File: config.mk
export PLATFORM = asap7
export DESIGN_NAME = decode_issue_latch_flat
export DESIGN_NICKNAME = d
export VERILOG_FILES = /design/src/rtl/decode_issue_latch_if.sv /design/src/rtl/decode_issue_latch.sv /design/src/flat_wrapper.sv
export SDC_FILE = /design/constraint.sdc
export NUM_CORES = 1
export LEC_CHECK = 0
export BUFFER_PORTS_ARGS = -buffer_cell BUFx2_ASAP7_75t_R
export CAP_MARGIN = 5
export CORE_AREA = 1.5 1.5 39 39.2
export CORNER = TC
export DETAILED_ROUTE_END_ITERATION = 12
export DIE_AREA = 0 0 40.5 40.7
export MAX_ROUTING_LAYER = M5
export PLACE_DENSITY = 0.46
export SLEW_MARGIN = 10
export SYNTH_ARGS = -nofsm -noshare
export SYNTH_HDL_FRONTEND = slang
export SYNTH_SLANG_ARGS = --single-unit
File: constraint.sdc
# times in ps, capacitances in fF
create_clock -name clk -period 355 [get_ports clk]
set_input_delay 17.75 -clock clk [delete_from_list [all_inputs] [get_ports clk]]
set_output_delay 17.75 -clock clk [all_outputs]
set_load 1 [all_outputs]
File: src/rtl/decode_issue_latch_if.sv
// Fetch-buffer / decode-side bundle of the 3-slot decode issue latch.
// The latch takes the slave modport; the buffer/decode environment takes master.
interface decode_issue_latch_if #(
  parameter int DATA_WIDTH = 32
);
  logic                  flush_i;
  logic [2:0]            fetch_count_i;
  logic [2:0]            fetch_ready_o;
  logic [DATA_WIDTH-1:0] instruction_i_0, instruction_i_1, instruction_i_2;
  logic [DATA_WIDTH-1:0] pc_i_0, pc_i_1, pc_i_2;
  logic [DATA_WIDTH-1:0] imm_i_0, imm_i_1, imm_i_2;
  logic                  branch_prediction_i_0, branch_prediction_i_1, branch_prediction_i_2;
  logic [DATA_WIDTH-1:0] pc_at_prediction_i_0, pc_at_prediction_i_1, pc_at_prediction_i_2;
  logic [1:0]            issue_accept_i;
  logic [2:0]            issue_valid_o;
  logic [DATA_WIDTH-1:0] instruction_o_0, instruction_o_1, instruction_o_2;
  logic [DATA_WIDTH-1:0] pc_o_0, pc_o_1, pc_o_2;
  logic [DATA_WIDTH-1:0] imm_o_0, imm_o_1, imm_o_2;
  logic                  branch_prediction_o_0, branch_prediction_o_1, branch_prediction_o_2;
  logic [DATA_WIDTH-1:0] pc_at_prediction_o_0, pc_at_prediction_o_1, pc_at_prediction_o_2;
  logic [1:0]            occupancy_o;

  modport master (
    output flush_i, fetch_count_i, issue_accept_i,
    output instruction_i_0, instruction_i_1, instruction_i_2,
    output pc_i_0, pc_i_1, pc_i_2, imm_i_0, imm_i_1, imm_i_2,
    output branch_prediction_i_0, branch_prediction_i_1, branch_prediction_i_2,
    output pc_at_prediction_i_0, pc_at_prediction_i_1, pc_at_prediction_i_2,
    input  fetch_ready_o, issue_valid_o, occupancy_o,
    input  instruction_o_0, instruction_o_1, instruction_o_2,
    input  pc_o_0, pc_o_1, pc_o_2, imm_o_0, imm_o_1, imm_o_2,
    input  branch_prediction_o_0, branch_prediction_o_1, branch_prediction_o_2,
    input  pc_at_prediction_o_0, pc_at_prediction_o_1, pc_at_prediction_o_2
  );

  modport slave (
    input  flush_i, fetch_count_i, issue_accept_i,
    input  instruction_i_0, instruction_i_1, instruction_i_2,
    input  pc_i_0, pc_i_1, pc_i_2, imm_i_0, imm_i_1, imm_i_2,
    input  branch_prediction_i_0, branch_prediction_i_1, branch_prediction_i_2,
    input  pc_at_prediction_i_0, pc_at_prediction_i_1, pc_at_prediction_i_2,
    output fetch_ready_o, issue_valid_o, occupancy_o,
    output instruction_o_0, instruction_o_1, instruction_o_2,
    output pc_o_0, pc_o_1, pc_o_2, imm_o_0, imm_o_1, imm_o_2,
    output branch_prediction_o_0, branch_prediction_o_1, branch_prediction_o_2,
    output pc_at_prediction_o_0, pc_at_prediction_o_1, pc_at_prediction_o_2
  );
endinterface

File: src/rtl/decode_issue_latch.sv
// 3-slot in-order latch between the instruction buffer and the decoders.
// Optional perf counters: define DECODE_ISSUE_PERF_CNT_EN.
module decode_issue_latch #(
  parameter int DATA_WIDTH = 32,
  parameter int SLOTS      = 3
) (
  input  logic        clk,
  input  logic        reset,
`ifdef DECODE_ISSUE_PERF_CNT_EN
  output logic [31:0] starve_cnt_o,
  output logic [31:0] backpressure_cnt_o,
  output logic [31:0] flush_cnt_o,
`endif
  decode_issue_latch_if.slave bus
);

  if (SLOTS != 3) begin : g_slots_check
    $error("decode_issue_latch only supports SLOTS == 3");
  end

  typedef struct packed {
    logic [DATA_WIDTH-1:0] instr;
    logic [DATA_WIDTH-1:0] pc;
    logic [DATA_WIDTH-1:0] imm;
    logic [DATA_WIDTH-1:0] pred_pc;
    logic                  taken;
  } slot_t;

  slot_t      slot_q [SLOTS];
  slot_t      slot_d [SLOTS];
  slot_t      in_slot [SLOTS];
  logic [1:0] occ_q, occ_d;
  logic [2:0] valid_q, valid_d;
  logic [1:0] fetch_clamped, free, acc, rem, nin;

  always_comb begin
    in_slot[0] = '{bus.instruction_i_0, bus.pc_i_0, bus.imm_i_0, bus.pc_at_prediction_i_0,
                   bus.branch_prediction_i_0};
    in_slot[1] = '{bus.instruction_i_1, bus.pc_i_1, bus.imm_i_1, bus.pc_at_prediction_i_1,
                   bus.branch_prediction_i_1};
    in_slot[2] = '{bus.instruction_i_2, bus.pc_i_2, bus.imm_i_2, bus.pc_at_prediction_i_2,
                   bus.branch_prediction_i_2};
  end

  // Intake is bounded by the registered free count, never by this cycle's drain,
  // so decode back-pressure cannot reach the buffer pop combinationally.
  always_comb begin
    fetch_clamped = (bus.fetch_count_i > 3'd3) ? 2'd3 : bus.fetch_count_i[1:0];
    free          = 2'd3 - occ_q;
    acc           = (bus.issue_accept_i > occ_q) ? occ_q : bus.issue_accept_i;
    rem           = occ_q - acc;
    nin           = (fetch_clamped > free) ? free : fetch_clamped;
    occ_d         = bus.flush_i ? 2'd0 : 2'(rem + nin);
  end

  always_comb begin
    case (occ_d)
      2'd0:    valid_d = 3'b000;
      2'd1:    valid_d = 3'b001;
      2'd2:    valid_d = 3'b011;
      default: valid_d = 3'b111;
    endcase
  end

  // Survivors shift down by acc, newcomers land right behind them.
  always_comb begin
    for (int k = 0; k < SLOTS; k++) begin
      slot_d[k] = slot_q[k];
      if (k < int'(rem)) begin
        slot_d[k] = slot_q[k + int'(acc)];
      end else if ((k - int'(rem)) < int'(nin)) begin
        slot_d[k] = in_slot[k - int'(rem)];
      end
    end
  end

  always_ff @(posedge clk or negedge reset) begin
    if (!reset) begin
      occ_q   <= 2'd0;
      valid_q <= 3'b000;
      for (int k = 0; k < SLOTS; k++) slot_q[k] <= '0;
    end else begin
      occ_q   <= occ_d;
      valid_q <= valid_d;
      if (!bus.flush_i) begin
        for (int k = 0; k < SLOTS; k++) slot_q[k] <= slot_d[k];
      end
    end
  end

  always_comb begin
    case (occ_q)
      2'd0:    bus.fetch_ready_o = 3'b111;
      2'd1:    bus.fetch_ready_o = 3'b011;
      2'd2:    bus.fetch_ready_o = 3'b001;
      default: bus.fetch_ready_o = 3'b000;
    endcase
  end

  assign bus.issue_valid_o         = valid_q;
  assign bus.occupancy_o           = occ_q;
  assign bus.instruction_o_0       = slot_q[0].instr;
  assign bus.instruction_o_1       = slot_q[1].instr;
  assign bus.instruction_o_2       = slot_q[2].instr;
  assign bus.pc_o_0                = slot_q[0].pc;
  assign bus.pc_o_1                = slot_q[1].pc;
  assign bus.pc_o_2                = slot_q[2].pc;
  assign bus.imm_o_0               = slot_q[0].imm;
  assign bus.imm_o_1               = slot_q[1].imm;
  assign bus.imm_o_2               = slot_q[2].imm;
  assign bus.pc_at_prediction_o_0  = slot_q[0].pred_pc;
  assign bus.pc_at_prediction_o_1  = slot_q[1].pred_pc;
  assign bus.pc_at_prediction_o_2  = slot_q[2].pred_pc;
  assign bus.branch_prediction_o_0 = slot_q[0].taken;
  assign bus.branch_prediction_o_1 = slot_q[1].taken;
  assign bus.branch_prediction_o_2 = slot_q[2].taken;

`ifdef DECODE_ISSUE_PERF_CNT_EN
  logic [31:0] starve_q, backpressure_q, flush_q;

  // Saturating event counters; flush does not clear them.
  always_ff @(posedge clk or negedge reset) begin
    if (!reset) begin
      starve_q       <= '0;
      backpressure_q <= '0;
      flush_q        <= '0;
    end else begin
      if (occ_q == 2'd0 && !bus.flush_i && starve_q != '1) starve_q <= starve_q + 32'd1;
      if (bus.fetch_count_i > {1'b0, free} && backpressure_q != '1)
        backpressure_q <= backpressure_q + 32'd1;
      if (bus.flush_i && flush_q != '1) flush_q <= flush_q + 32'd1;
    end
  end

  assign starve_cnt_o       = starve_q;
  assign backpressure_cnt_o = backpressure_q;
  assign flush_cnt_o        = flush_q;
`endif

endmodule

File: src/flat_wrapper.sv
// flat-port wrapper written by rule: the top's interface ports become plain ports
module decode_issue_latch_flat 
#(
  parameter int DATA_WIDTH = 32,
  parameter int SLOTS      = 3
)
  (clk, reset, bus_flush_i, bus_fetch_count_i, bus_issue_accept_i, bus_instruction_i_0, bus_instruction_i_1, bus_instruction_i_2, bus_pc_i_0, bus_pc_i_1, bus_pc_i_2, bus_imm_i_0, bus_imm_i_1, bus_imm_i_2, bus_branch_prediction_i_0, bus_branch_prediction_i_1, bus_branch_prediction_i_2, bus_pc_at_prediction_i_0, bus_pc_at_prediction_i_1, bus_pc_at_prediction_i_2, bus_fetch_ready_o, bus_issue_valid_o, bus_occupancy_o, bus_instruction_o_0, bus_instruction_o_1, bus_instruction_o_2, bus_pc_o_0, bus_pc_o_1, bus_pc_o_2, bus_imm_o_0, bus_imm_o_1, bus_imm_o_2, bus_branch_prediction_o_0, bus_branch_prediction_o_1, bus_branch_prediction_o_2, bus_pc_at_prediction_o_0, bus_pc_at_prediction_o_1, bus_pc_at_prediction_o_2);
  decode_issue_latch_if #(.DATA_WIDTH(DATA_WIDTH)) bus_i ();
  input  logic clk;
  input  logic reset;
  input wire logic [$bits(bus_i.flush_i)-1:0] bus_flush_i;
  input wire logic [$bits(bus_i.fetch_count_i)-1:0] bus_fetch_count_i;
  input wire logic [$bits(bus_i.issue_accept_i)-1:0] bus_issue_accept_i;
  input wire logic [$bits(bus_i.instruction_i_0)-1:0] bus_instruction_i_0;
  input wire logic [$bits(bus_i.instruction_i_1)-1:0] bus_instruction_i_1;
  input wire logic [$bits(bus_i.instruction_i_2)-1:0] bus_instruction_i_2;
  input wire logic [$bits(bus_i.pc_i_0)-1:0] bus_pc_i_0;
  input wire logic [$bits(bus_i.pc_i_1)-1:0] bus_pc_i_1;
  input wire logic [$bits(bus_i.pc_i_2)-1:0] bus_pc_i_2;
  input wire logic [$bits(bus_i.imm_i_0)-1:0] bus_imm_i_0;
  input wire logic [$bits(bus_i.imm_i_1)-1:0] bus_imm_i_1;
  input wire logic [$bits(bus_i.imm_i_2)-1:0] bus_imm_i_2;
  input wire logic [$bits(bus_i.branch_prediction_i_0)-1:0] bus_branch_prediction_i_0;
  input wire logic [$bits(bus_i.branch_prediction_i_1)-1:0] bus_branch_prediction_i_1;
  input wire logic [$bits(bus_i.branch_prediction_i_2)-1:0] bus_branch_prediction_i_2;
  input wire logic [$bits(bus_i.pc_at_prediction_i_0)-1:0] bus_pc_at_prediction_i_0;
  input wire logic [$bits(bus_i.pc_at_prediction_i_1)-1:0] bus_pc_at_prediction_i_1;
  input wire logic [$bits(bus_i.pc_at_prediction_i_2)-1:0] bus_pc_at_prediction_i_2;
  output wire logic [$bits(bus_i.fetch_ready_o)-1:0] bus_fetch_ready_o;
  output wire logic [$bits(bus_i.issue_valid_o)-1:0] bus_issue_valid_o;
  output wire logic [$bits(bus_i.occupancy_o)-1:0] bus_occupancy_o;
  output wire logic [$bits(bus_i.instruction_o_0)-1:0] bus_instruction_o_0;
  output wire logic [$bits(bus_i.instruction_o_1)-1:0] bus_instruction_o_1;
  output wire logic [$bits(bus_i.instruction_o_2)-1:0] bus_instruction_o_2;
  output wire logic [$bits(bus_i.pc_o_0)-1:0] bus_pc_o_0;
  output wire logic [$bits(bus_i.pc_o_1)-1:0] bus_pc_o_1;
  output wire logic [$bits(bus_i.pc_o_2)-1:0] bus_pc_o_2;
  output wire logic [$bits(bus_i.imm_o_0)-1:0] bus_imm_o_0;
  output wire logic [$bits(bus_i.imm_o_1)-1:0] bus_imm_o_1;
  output wire logic [$bits(bus_i.imm_o_2)-1:0] bus_imm_o_2;
  output wire logic [$bits(bus_i.branch_prediction_o_0)-1:0] bus_branch_prediction_o_0;
  output wire logic [$bits(bus_i.branch_prediction_o_1)-1:0] bus_branch_prediction_o_1;
  output wire logic [$bits(bus_i.branch_prediction_o_2)-1:0] bus_branch_prediction_o_2;
  output wire logic [$bits(bus_i.pc_at_prediction_o_0)-1:0] bus_pc_at_prediction_o_0;
  output wire logic [$bits(bus_i.pc_at_prediction_o_1)-1:0] bus_pc_at_prediction_o_1;
  output wire logic [$bits(bus_i.pc_at_prediction_o_2)-1:0] bus_pc_at_prediction_o_2;
  assign bus_i.flush_i = bus_flush_i;
  assign bus_i.fetch_count_i = bus_fetch_count_i;
  assign bus_i.issue_accept_i = bus_issue_accept_i;
  assign bus_i.instruction_i_0 = bus_instruction_i_0;
  assign bus_i.instruction_i_1 = bus_instruction_i_1;
  assign bus_i.instruction_i_2 = bus_instruction_i_2;
  assign bus_i.pc_i_0 = bus_pc_i_0;
  assign bus_i.pc_i_1 = bus_pc_i_1;
  assign bus_i.pc_i_2 = bus_pc_i_2;
  assign bus_i.imm_i_0 = bus_imm_i_0;
  assign bus_i.imm_i_1 = bus_imm_i_1;
  assign bus_i.imm_i_2 = bus_imm_i_2;
  assign bus_i.branch_prediction_i_0 = bus_branch_prediction_i_0;
  assign bus_i.branch_prediction_i_1 = bus_branch_prediction_i_1;
  assign bus_i.branch_prediction_i_2 = bus_branch_prediction_i_2;
  assign bus_i.pc_at_prediction_i_0 = bus_pc_at_prediction_i_0;
  assign bus_i.pc_at_prediction_i_1 = bus_pc_at_prediction_i_1;
  assign bus_i.pc_at_prediction_i_2 = bus_pc_at_prediction_i_2;
  assign bus_fetch_ready_o = bus_i.fetch_ready_o;
  assign bus_issue_valid_o = bus_i.issue_valid_o;
  assign bus_occupancy_o = bus_i.occupancy_o;
  assign bus_instruction_o_0 = bus_i.instruction_o_0;
  assign bus_instruction_o_1 = bus_i.instruction_o_1;
  assign bus_instruction_o_2 = bus_i.instruction_o_2;
  assign bus_pc_o_0 = bus_i.pc_o_0;
  assign bus_pc_o_1 = bus_i.pc_o_1;
  assign bus_pc_o_2 = bus_i.pc_o_2;
  assign bus_imm_o_0 = bus_i.imm_o_0;
  assign bus_imm_o_1 = bus_i.imm_o_1;
  assign bus_imm_o_2 = bus_i.imm_o_2;
  assign bus_branch_prediction_o_0 = bus_i.branch_prediction_o_0;
  assign bus_branch_prediction_o_1 = bus_i.branch_prediction_o_1;
  assign bus_branch_prediction_o_2 = bus_i.branch_prediction_o_2;
  assign bus_pc_at_prediction_o_0 = bus_i.pc_at_prediction_o_0;
  assign bus_pc_at_prediction_o_1 = bus_i.pc_at_prediction_o_1;
  assign bus_pc_at_prediction_o_2 = bus_i.pc_at_prediction_o_2;
  decode_issue_latch #(.DATA_WIDTH(DATA_WIDTH), .SLOTS(SLOTS)) u_core (.clk(clk), .reset(reset), .bus(bus_i));
endmodule
==> After elaboration in Yosys (flattened, before gate mapping) <==
Cells that the tools add are included.
Widths: inputs -> output; s select.
{ "word_totals": {"latch_bits": 0, "input_bits": 395, "romBits": 0, "mem_bits_rw": 0, "wordCells": 89, "memories": 0, "ff_bits": 392} }
{ "classes": {"n_mux": 30, "eq_ne": 4, "n_bitwise": 7, "n_shift": 0, "reduce_logical": 8, "add_sub_neg": 8, "div": 0, "order_cmp": 15, "n_mul": 0} }
{ "op_table": {"columns": ["operator", "count"], "rows": [
  ["$mux 129", 18],
  ["$bmux 129 s2", 6],
  ["$ge 32x3->1 const B", 6],
  ["$not 32->32", 5],
  ["$lt 32x3->1", 3],
  ["$not 2->32", 1],
  ["$pmux 3 s3", 2],
  ["$mux 2", 4],
  ["$reduce_and 2->1", 3],
  ["$reduce_bool 2->1", 3],
  ["$sub 1x2->3 const A", 2],
  ["$eq 2x1->1 const B", 2],
  ["$eq 2x2->1 const B", 2],
  ["$gt 2x2->1", 2],
  ["$logic_not 2->1", 2],
  ["$lt 1x2->1 const A", 2],
  ["$add 1x2->3 const A", 1],
  ["$add 2x2->3 const A", 1],
  ["$gt 3x2->1 const B", 1],
  ["$sub 2x2->3 const A", 1],
  ["$add 2x2->2", 1],
  ["$lt 2x2->1 const A", 1],
  ["$sub 2x2->2", 1],
  ["$sub 2x2->2 const A", 1],
  ["$not 1->1", 1]
]} }

==> Depth between registers and ports, before layout <==
Gate-level depths: netlist (run 1).
{ "depth": {"ltp_word": 10, "depth_mapped": 10, "ltp_nobuf": 6} }

==> Worst setup path before layout (run 1) <==
No wires, ideal clock.
{ "synth_timing": {"kind": "register to register", "start": "reg u_core.bus.issue_valid_o[1] (netlist name)", "end": "reg u_core.bus.imm_o_1[21] (netlist name)", "synth_period_minus_slack_ps": 346.8, "path_stages_with_launch": 11, "arrival_time_ps": 327.9, "n_path_buf": 4, "setup_ps": 18.8, "path_slack_ps": 8.2, "path_cell_list": "DFFASRHQNx1 BUFx6f OR2x2 OA21x2 BUFx3 AO21x1 AND2x2 AOI211x1 BUFx2 BUFx2 OA21x2"} }

==> results of run 1 <==
-- stage by stage --
stage | util, % | TNS (ps) | instance area, µm² | setup slack [ps] | total power, mW
after floorplan | - | 0 | 408 | 8.24 | 4.01
after global placement | 33.7 | -1076 | 475 | -25.0 | 5.14
after detailed placement | 33.7 | -2135 | 475 | -26.3 | 5.14
after CTS | 39.5 | -257 | 556 | -5.96 | 6.53
after global routing | 41.4 | -4584 | 583 | -22.5 | 6.91
final | 41.4 | -1621 | 583 | -13.6 | 6.69
-- worst paths after layout --
path	depth (start not counted)	to	slack (ps)	from
max in group asynchronous	7	u_core.bus.imm_o_2[15]	175	reset
min	6	u_core.bus.pc_at_prediction_o_1[27]	4	bus_pc_at_prediction_i_1[27]
min reg2reg	2	u_core.bus.pc_at_prediction_o_2[14]	75	u_core.bus.pc_at_prediction_o_2[14]
max reg2reg	11	u_core.bus.imm_o_2[15]	-14	u_core.bus.issue_valid_o[1]
min in group asynchronous	6	u_core.bus.imm_o_0[27]	32	reset
max	11	u_core.bus.imm_o_2[15]	-14	u_core.bus.issue_valid_o[1]
-- cell type report --
cell class	instances	area share, %
multi-input cells	1976	35.2
repair buffers	2077	29.6
flip-flops and latches	391	25.4
inverters	397	3.03
tie cells	391	2.94
clock buffers	43	1.87
well taps	348	1.74
clock inverters	5	0.128
repair inverters	2	0.0400
-- flip-flops by register name (all words and copies together) (netlist names), 3 cells and up --
name	cells
u_core.bus.instruction_o_1	32
u_core.bus.pc_at_prediction_o_1	32
u_core.bus.pc_at_prediction_o_2	32
u_core.bus.pc_o_1	32
u_core.bus.imm_o_2	32
u_core.bus.instruction_o_0	32
u_core.bus.pc_at_prediction_o_0	32
u_core.bus.imm_o_0	32
u_core.bus.instruction_o_2	32
u_core.bus.issue_valid_o	3
u_core.bus.imm_o_1	32
u_core.bus.pc_o_2	32
u_core.bus.pc_o_0	32
-- layer usage --
| layer | vias to the layer above | track usage [%] | wire (µm) |
|---|---|---|---|
| M1 | 14744 | - | - |
| M2 | 24437 | 30.1 | 7240 |
| M3 | 3597 | 24.8 | 8870 |
| M4 | 533 | 4.82 | 2460 |
| M5 | 0 | 2.43 | 636 |
| M6 | 0 | - | 0 |
| M7 | - | - | 0 |
-- worst max-delay path, delay by kind of cell (launching register included) --
| family | cells | cell delay (ps) |
|---|---|---|
| buffers and inverters | 6 | 125 |
| AOI/OAI and AO/OA | 3 | 69 |
| DFF | 1 | 69 |
| and+or+nand+nor | 2 | 68 |
-- timing repair --
item / in CTS / in global routing
setup buffers: 10 / 44
setup endpoints to repair: 337 / 364
endpoints found under the hold margin: 746 / 130
gates cloned: 1 / 30
pin swaps: 5 / 47
hold buffers: 905 / 138
-- cells by family (layout without fill, tap and decap cells) --
kind of cell | Yosys count | after routing | share of synthesized area [%]
AO/OA/AOI/OAI | 1311 | 1311 | 36.7
flip-flops | 391 | 391 | 37.9
AND/OR/NAND/NOR | 665 | 665 | 14.9
other | 1 | 391 | 0.0112
buffers and inverters | 714 | 2524 | 10.5
-- layout by cell type, fill, tap and decap left out, types with 49 or more instances in the layout --
cell type and instances:
AND2x2 348, AND3x1 130, AO21x1 519, AO221x1 129, AO22x1 122, AO32x1 129
BUFx12f 49, BUFx2 1831, BUFx3 99, BUFx6f 67, DFFASRHQNx1 391, INVx1 393
OA21x2 263, OAI22x1 129, OR2x2 133, TIEHIx1 391
-- report_power, final --
group          switching (mW)  total [mW]  leakage, nW  internal [mW]
Combinational            1.67        3.44          365           1.76
Sequential              0.281        2.07         68.9           1.79
Clock                   0.532        1.18         17.4          0.648
==> results.toml, run 1 <==
[status]
status = "finished, violations left"
violations = "negative setup slack"

[pwr]
p_leak_nw = 451
ir_drop_mv = 4.31
power_density_mw_per_mm2 = 11500

[die]
core_mm2 = 0.00141
start_util_pct = 27.8
die_y_um = 40.7
rows = 139
die-area_mm2 = 0.00165
die_x_um = 40.5
io_pins = 790

[yosys]
syn_area_per_cell_um2 = 0.127
yosys.area.top_type = "DFFASRHQNx1"
postSynthRegisterBits = 391
yosysMostFrequentCell = "AO21x1"
netlist_area_um2 = 391
ys_seq_area_share_pct = 37.9
yosys-top-cells-area = "DFFASRHQNx1 (38%), AO21x1 (12%), AND2x2 (8.7%)"
synthFlopType = "DFFASRHQNx1"
synth_top_area_share_pct = 37.9
yosys-top-cells-count = "AO21x1 (521), INVx1 (395), AND2x2 (391), DFFASRHQNx1 (391), BUFx2 (292)"
ys_types = 27
async_reset_ff_share_pct = 100
yosysWarnings = 1
syn-instance-count = 3082

[timing]
tightest_slew_ps = 218
finClkSkew_ps = 16.4
min_period_ps = 369
setup_viol = 288
period_share_pct = 104
drv_slew = 0
hold_viol = 0
worst_slack_ps = -13.6
rsz0062_at_grt = "yes"
relSlewSlack_pct = 31.8
hold_ws_ps = 3.53
max_freq_ghz = 2.71

[grt]
grt.overflow.total = 0
track_usage_pct = 16.5
grt_pass1_vias = 36998
grt_max_degree = 130
grt_pass1_wl_um = 25500

[route]
ant_nets = 0
drc = 0
drt-initial-drc-count = 842
wl_per_cell_um = 3.41
drt-vias-per-instance = 7.69
drtPass1Iterations = 4
wl_um = 19200
via_count = 43311

[placement]
placed_cells = 4458
gp_congestion = 0.634
dp.final_hpwl_um = 12500
io_buffer_count = 789

[clock_tree]
clock_latency_ps = 108
clkTransAtPathRegs_ps = 26
cts_tree = "built"
cts_buffer_depth = 3
cts_root_buf = "BUFx8"
clock_sinks = 391
numCtsBuffers = 26
htree_levels = 1

[cells_and_area]
nNetsFinal = 5657
final_cell_count_no_fill = 5630
drive_above_1_share_pct = 55.5
areaGrowthSynthToFinish_pct = 48.9
n_antenna_cell = 0
fill_cells = 7423
multi_input_area_um2 = 205
final-seq-area_um2 = 148

[setup_path]
worst_path_largest_cell_delay_ps = 69
cp_data_required_time_ps = 430
critical_path_class = "reg -> reg"
path_cells = "BUFx3 > BUFx6f > INVx5 > OR4x1 > AND4x1 > OA21x2 > OAI21x1 > BUFx3 > BUFx12f > BUFx12f > AO32x1"
cp.arrival_ps = 444
startpoint_type = "register"
crit_slowest_cell = "DFFASRHQNx1"
endpoint_kind = "register"
critical_path_peak_fanout = 12

[min_path]
hp-class = "in -> reg"

[job]
drv_cap = 0
Power figures use the tool's default switching activity.
==> run 2, diff against run 1 <==
- CORE_AREA: 1.5 1.5 39 39.2 -> 1.5 1.5 35.1 35.3
- DIE_AREA: 0 0 40.5 40.7 -> 0 0 36.6 36.8
- PLACE_DENSITY: 0.46 -> 0.55
==> results.toml, run 2 (synthesized netlist as in run 1, its figures left out) <==
[timing]
relSlewSlack_pct = 21.3
tns_ps = -1043
rsz0062_at_grt = "yes"
max_freq_ghz = 2.61
worst_slack_ps = -28.1
drv_slew = 0
tightest_slew_ps = 252
hold_ws_ps = 6.86
hold_viol = 0
setup_viol = 134
period_share_pct = 108
finClkSkew_ps = 11.8
min_period_ps = 383

[setup_path]
timing.rr.start = "u_core.bus.issue_valid_o[1]"
cpLargestDelayFamily = "compound AO/OA/AOI/OAI gates"
crit_slowest_cell = "DFFASRHQNx1"
crit_buf_inv = 4
crit_cells = 7
endpoint_kind = "register"
reg2regPathDepth = 7
worst_path_largest_cell_delay_ps = 81
r2r_slack_ps = -28
r2r-end = "u_core.bus.pc_o_2[22]"
crit_start = "u_core.bus.issue_valid_o[1]"
cp_data_required_time_ps = 431
critical_path_peak_fanout = 129
crit_end = "u_core.bus.pc_o_2[22]"
path_cells = "BUFx6f > AO211x2 > OA21x2 > BUFx3 > INVx3 > BUFx24 > AO32x1"
cp.arrival_ps = 459
startpoint_type = "register"
critical_path_class = "reg -> reg"

[placement]
gp_congestion = 0.655
dp.final_hpwl_um = 11600
placed_cells = 4430
io_buffer_count = 789

[grt]
track_usage_pct = 18.6
grt_max_degree = 130
grt_pass1_vias = 36758
grt.overflow.total = 0
grt_pass1_wl_um = 23900

[route]
drtPass1Iterations = 6
wl_um = 17300
drt-vias-per-instance = 7.78
drt-initial-drc-count = 991
wl_per_cell_um = 3.15
ant_nets = 0
via_count = 42681
drc = 0

[cells_and_area]
n_antenna_cell = 0
drive_above_1_share_pct = 54.5
fin_util_pct = 50.3
nNetsFinal = 5550
final_cell_count_no_fill = 5483
areaGrowthSynthToFinish_pct = 44.7
fill_cells = 6046
mostFrequentLayoutCells = "BUFx2 (1,756), AO21x1 (519), INVx1 (393), DFFASRHQNx1 (391), TIEHIx1 (391)"
final_common_cell = "BUFx2"

[status]
status = "finished, violations left"
violations = "negative setup slack"

[die]
rows = 124
start_util_pct = 34.8
die_x_um = 36.6
die-area_mm2 = 0.00135
io_pins = 790
die_y_um = 36.8
core_mm2 = 0.00112

[clock_tree]
cts_tree = "built"
cts_root_buf = "BUFx8"
clock_sinks = 391
htree_levels = 1
cts_buffer_depth = 3
numCtsBuffers = 25
clkTransAtPathRegs_ps = 18
clock_latency_ps = 102

[pwr]
ir_drop_mv = 4.19
power_density_mw_per_mm2 = 11400
p_leak_nw = 428

[job]
drv_cap = 0

[min_path]
hp-class = "in -> reg"
## run 2: cell types whose count changed in the layout (fill, tap and decap cells not counted), moves of 3 or more
cell | previous run | this run
AO22x2 | 7 | 2
BUFx12f | 49 | 26
AND2x4 | 43 | 50
BUFx3 | 99 | 96
BUFx10 | 18 | 5
AND2x2 | 348 | 341
BUFx4f | 5 | 10
BUFx16f | 32 | 27
BUFx2 | 1831 | 1756
AO22x1 | 122 | 127
## run 2: what timing repair did
action | in CTS | in global routing
hold endpoints to repair | 634 | 74
pin swaps | 8 | 29
hold buffers | 898 | 74
setup endpoints to repair | 191 | 333
setup buffers | 10 | 18
gates cloned | 1 | 14
## run 2: how the worst min path moves through the flow
| stage | to | depth (start not counted) | slack (ps) | from |
|---|---|---|---|---|
| 2_1_floorplan | u_core.bus.branch_prediction_o_0 | 0 | -3 | reset |
| 3_3_place_gp | u_core.bus.pc_o_0[22] | 1 | 29 | reset |
| 3_5_place_dp | u_core.bus.pc_o_0[22] | 1 | 30 | reset |
| 4_1_cts | u_core.bus.pc_at_prediction_o_2[3] | 5 | -19 | bus_pc_at_prediction_i_2[3] |
| 5_1_grt | u_core.bus.imm_o_2[22] | 5 | 0.2 | bus_imm_i_2[22] |
| 6_report | u_core.bus.imm_o_2[22] | 5 | 7 | bus_imm_i_2[22] |
## run 2: area by class of cell
| cell class | count | area (µm²) | area share [%] |
|---|---|---|---|
| multi-input combinational | 1976 | 205 | 36.2 |
| timing repair buffer | 1973 | 159 | 28.0 |
| sequential | 391 | 148 | 26.2 |
| inverter | 397 | 17.5 | 3.10 |
| tie | 391 | 17.1 | 3.02 |
| tap | 311 | 9.07 | 1.60 |
| clock buffer | 32 | 8.66 | 1.53 |
| clock inverter | 12 | 1.55 | 0.273 |
## run 2: metal layers
metal,GRT usage (%),routed length (µm),vias up,part of all wire [%]
M7,-,0,-,0
M6,-,0,0,0
M5,3.49,753,0,4.4
M4,5.53,2600,580,15
M3,28.5,8090,4154,47
M2,32.4,5840,23420,34
M1,-,-,14527,-
## run 2: worst register-to-register path, stage delays in order (launching register included)
cell,delay [ps]
DFFASRHQNx1,81
BUFx6f,33
AO211x2,27
OA21x2,22
BUFx3,21
INVx3,10
BUFx24,29
AO32x1,134
## run 2: report_power, final
| group | switching, mW | internal (mW) | total [mW] |
|---|---|---|---|
| Clock | 0.527 | 0.529 | 1.06 |
| Combinational | 1.62 | 1.69 | 3.31 |
| Sequential | 0.281 | 1.79 | 2.07 |
## run 2: stage by stage
| step | power [mW] | cell area [µm²] | setup slack (ps) |
|---|---|---|---|
| global route | 6.63 | 566 | -44.7 |
| finish | 6.44 | 566 | -28.1 |
| floorplan | 4.01 | 408 | 8.24 |
| detailed placement | 5.07 | 472 | -6.20 |
| CTS | 6.32 | 551 | -0.742 |
| global placement | 5.07 | 472 | -0.666 |
==> run 3, diff against run 2 <==
- CTS_BUF_LIST: not set -> BUFx4_ASAP7_75t_R
==> results.toml, run 3 (synthesized netlist as in run 1, its figures left out) <==
[route]
wl_um = 17900
wl_per_cell_um = 2.98
drtPass1Iterations = 5
drc = 0
drt-initial-drc-count = 1174
ant_nets = 0
drt-vias-per-instance = 7.56
via_count = 45311

[setup_path]
startpoint_type = "register"
endpoint_kind = "register"
cp_data_required_time_ps = 446
critical_path_peak_fanout = 129
critical_path_class = "reg -> reg"
cp.arrival_ps = 455

[timing]
finClkSkew_ps = 8.94
drv_slew = 0
hold_ws_ps = 9.84
max_freq_ghz = 2.75
relSlewSlack_pct = 27.3
rsz0062_at_grt = "yes"
tns_ps = -154
hold_viol = 0
worst_slack_ps = -9.06
tightest_slew_ps = 233
period_share_pct = 103
setup_viol = 48
min_period_ps = 364

[min_path]
hp-class = "in -> reg"

[cells_and_area]
mostFrequentLayoutCells = "BUFx2 (2,192), AO21x1 (519), INVx1 (393), DFFASRHQNx1 (391), TIEHIx1 (391)"
postLayoutCellArea_um2 = 596
n_antenna_cell = 0
areaGrowthSynthToFinish_pct = 52.2
final_common_cell = "BUFx2"
nNetsFinal = 6023
final_cell_count_no_fill = 5997
drive_above_1_share_pct = 58.6

[pwr]
p_leak_nw = 449
power_frac_clock_pct = 17.3
pwr-share-seq_pct = 31.4
p_switching_mw = 2.49
power_density_mw_per_mm2 = 11100
ir_drop_mv = 2.75
finalPower_mw = 6.60
power.internal_mw = 4.11
swShare_pct = 37.7
pwr-share-comb_pct = 51.3

[grt]
track_usage_pct = 18.7
grt_pass1_vias = 37163
grt_max_degree = 130
grt.overflow.total = 0
grt_pass1_wl_um = 23900

[die]
core_mm2 = 0.00112
io_pins = 790
rows = 124
die_x_um = 36.6
die_y_um = 36.8
die-area_mm2 = 0.00135
start_util_pct = 34.8

[clock_tree]
numCtsBuffers = 77
clock_sinks = 391
cts_buffer_depth = 3
htree_levels = 3
cts_root_buf = "BUFx4"
clock_latency_ps = 113
cts_tree = "built"
clkTransAtPathRegs_ps = 17

[job]
drv_cap = 0

[placement]
dp.final_hpwl_um = 11600
io_buffer_count = 789
placed_cells = 4430
place_area_um2 = 472
gp_congestion = 0.655

[status]
status = "finished, violations left"
violations = "negative setup slack"
==> run 3: changes by cell type in the layout (fill, tap and decap cells not counted), sizes merged <==
cell     before   now
BUF        2005  2508
INV         407   419
CKINVDC       2     1
==> run 3: timing repair <==
action | in CTS | in global routing
pin swaps | 2 | 26
cloned | 0 | 7
hold buffers | 915 | 491
setup buffers | 6 | 12
setup endpoints to repair | 135 | 278
hold endpoints to repair | 781 | 249
==> run 3: cell type report <==
| type | count | area (µm²) |
|---|---|---|
| Fill cell | 5883 | 529 |
| Tap cell | 311 | 9.07 |
| Clock inverter | 23 | 1.44 |
| Tie cell | 391 | 17.1 |
| Multi-Input combinational cell | 1976 | 203 |
| Clock buffer | 114 | 11.6 |
| Inverter | 397 | 17.7 |
| Sequential cell | 391 | 148 |
| Timing Repair Buffer | 2394 | 187 |
==> run 3: power by group through the flow <==
stage / registers [mW] / logic, mW / clock network [mW]
after detailed placement: 2.09 / 2.97 / 0
after floorplan: 2.05 / 1.95 / 0
after global routing: 2.09 / 3.51 / 1.20
final: 2.07 / 3.39 / 1.15
after CTS: 2.07 / 3.20 / 1.15
after global placement: 2.10 / 2.97 / 0
==> run 3: path summary, 6_finish.rpt <==
path	slack, ps	cells after the start	to	start
max	-9	7	u_core.bus.pc_o_2[22]	u_core.bus.issue_valid_o[1]
min	10	6	u_core.bus.imm_o_2[31]	bus_imm_i_1[31]
max reg2reg	-9	7	u_core.bus.pc_o_2[22]	u_core.bus.issue_valid_o[1]
min reg2reg	75	2	u_core.bus.imm_o_2[18]	u_core.bus.imm_o_2[18]
max in group asynchronous	153	9	u_core.bus.instruction_o_2[21]	reset
min in group asynchronous	26	7	u_core.bus.imm_o_2[20]	reset
==> run 3: layer usage <==
layer / GRT usage, % / vias up / part of all wire (%) / wire length (µm)
M4: 5.97 / 737 / 16 / 2920
M5: 4.08 / 0 / 4.8 / 851
M3: 28.4 / 4786 / 47 / 8430
M2: 32.1 / 24274 / 32 / 5700
M1: - / 15514 / - / -
M7: - / - / 0 / 0
M6: - / 0 / 0 / 0
==> run 3: per-stage QoR <==
step | utilization (%) | setup slack [ps]
finish | 53.0 | -9.06
global route | 53.0 | -8.03
CTS | 49.1 | 0.0589
detailed placement | 42.0 | -6.20
global placement | 42.0 | -0.666
floorplan | - | 8.24
==> run 3: critical path: stages, from the launching register on <==
cell and delay [ps]:
DFFASRHQNx1 80, BUFx6f 32, AO211x2 27, OA21x2 22
BUFx3 21, INVx3 9, BUFx24 34, AO32x1 54
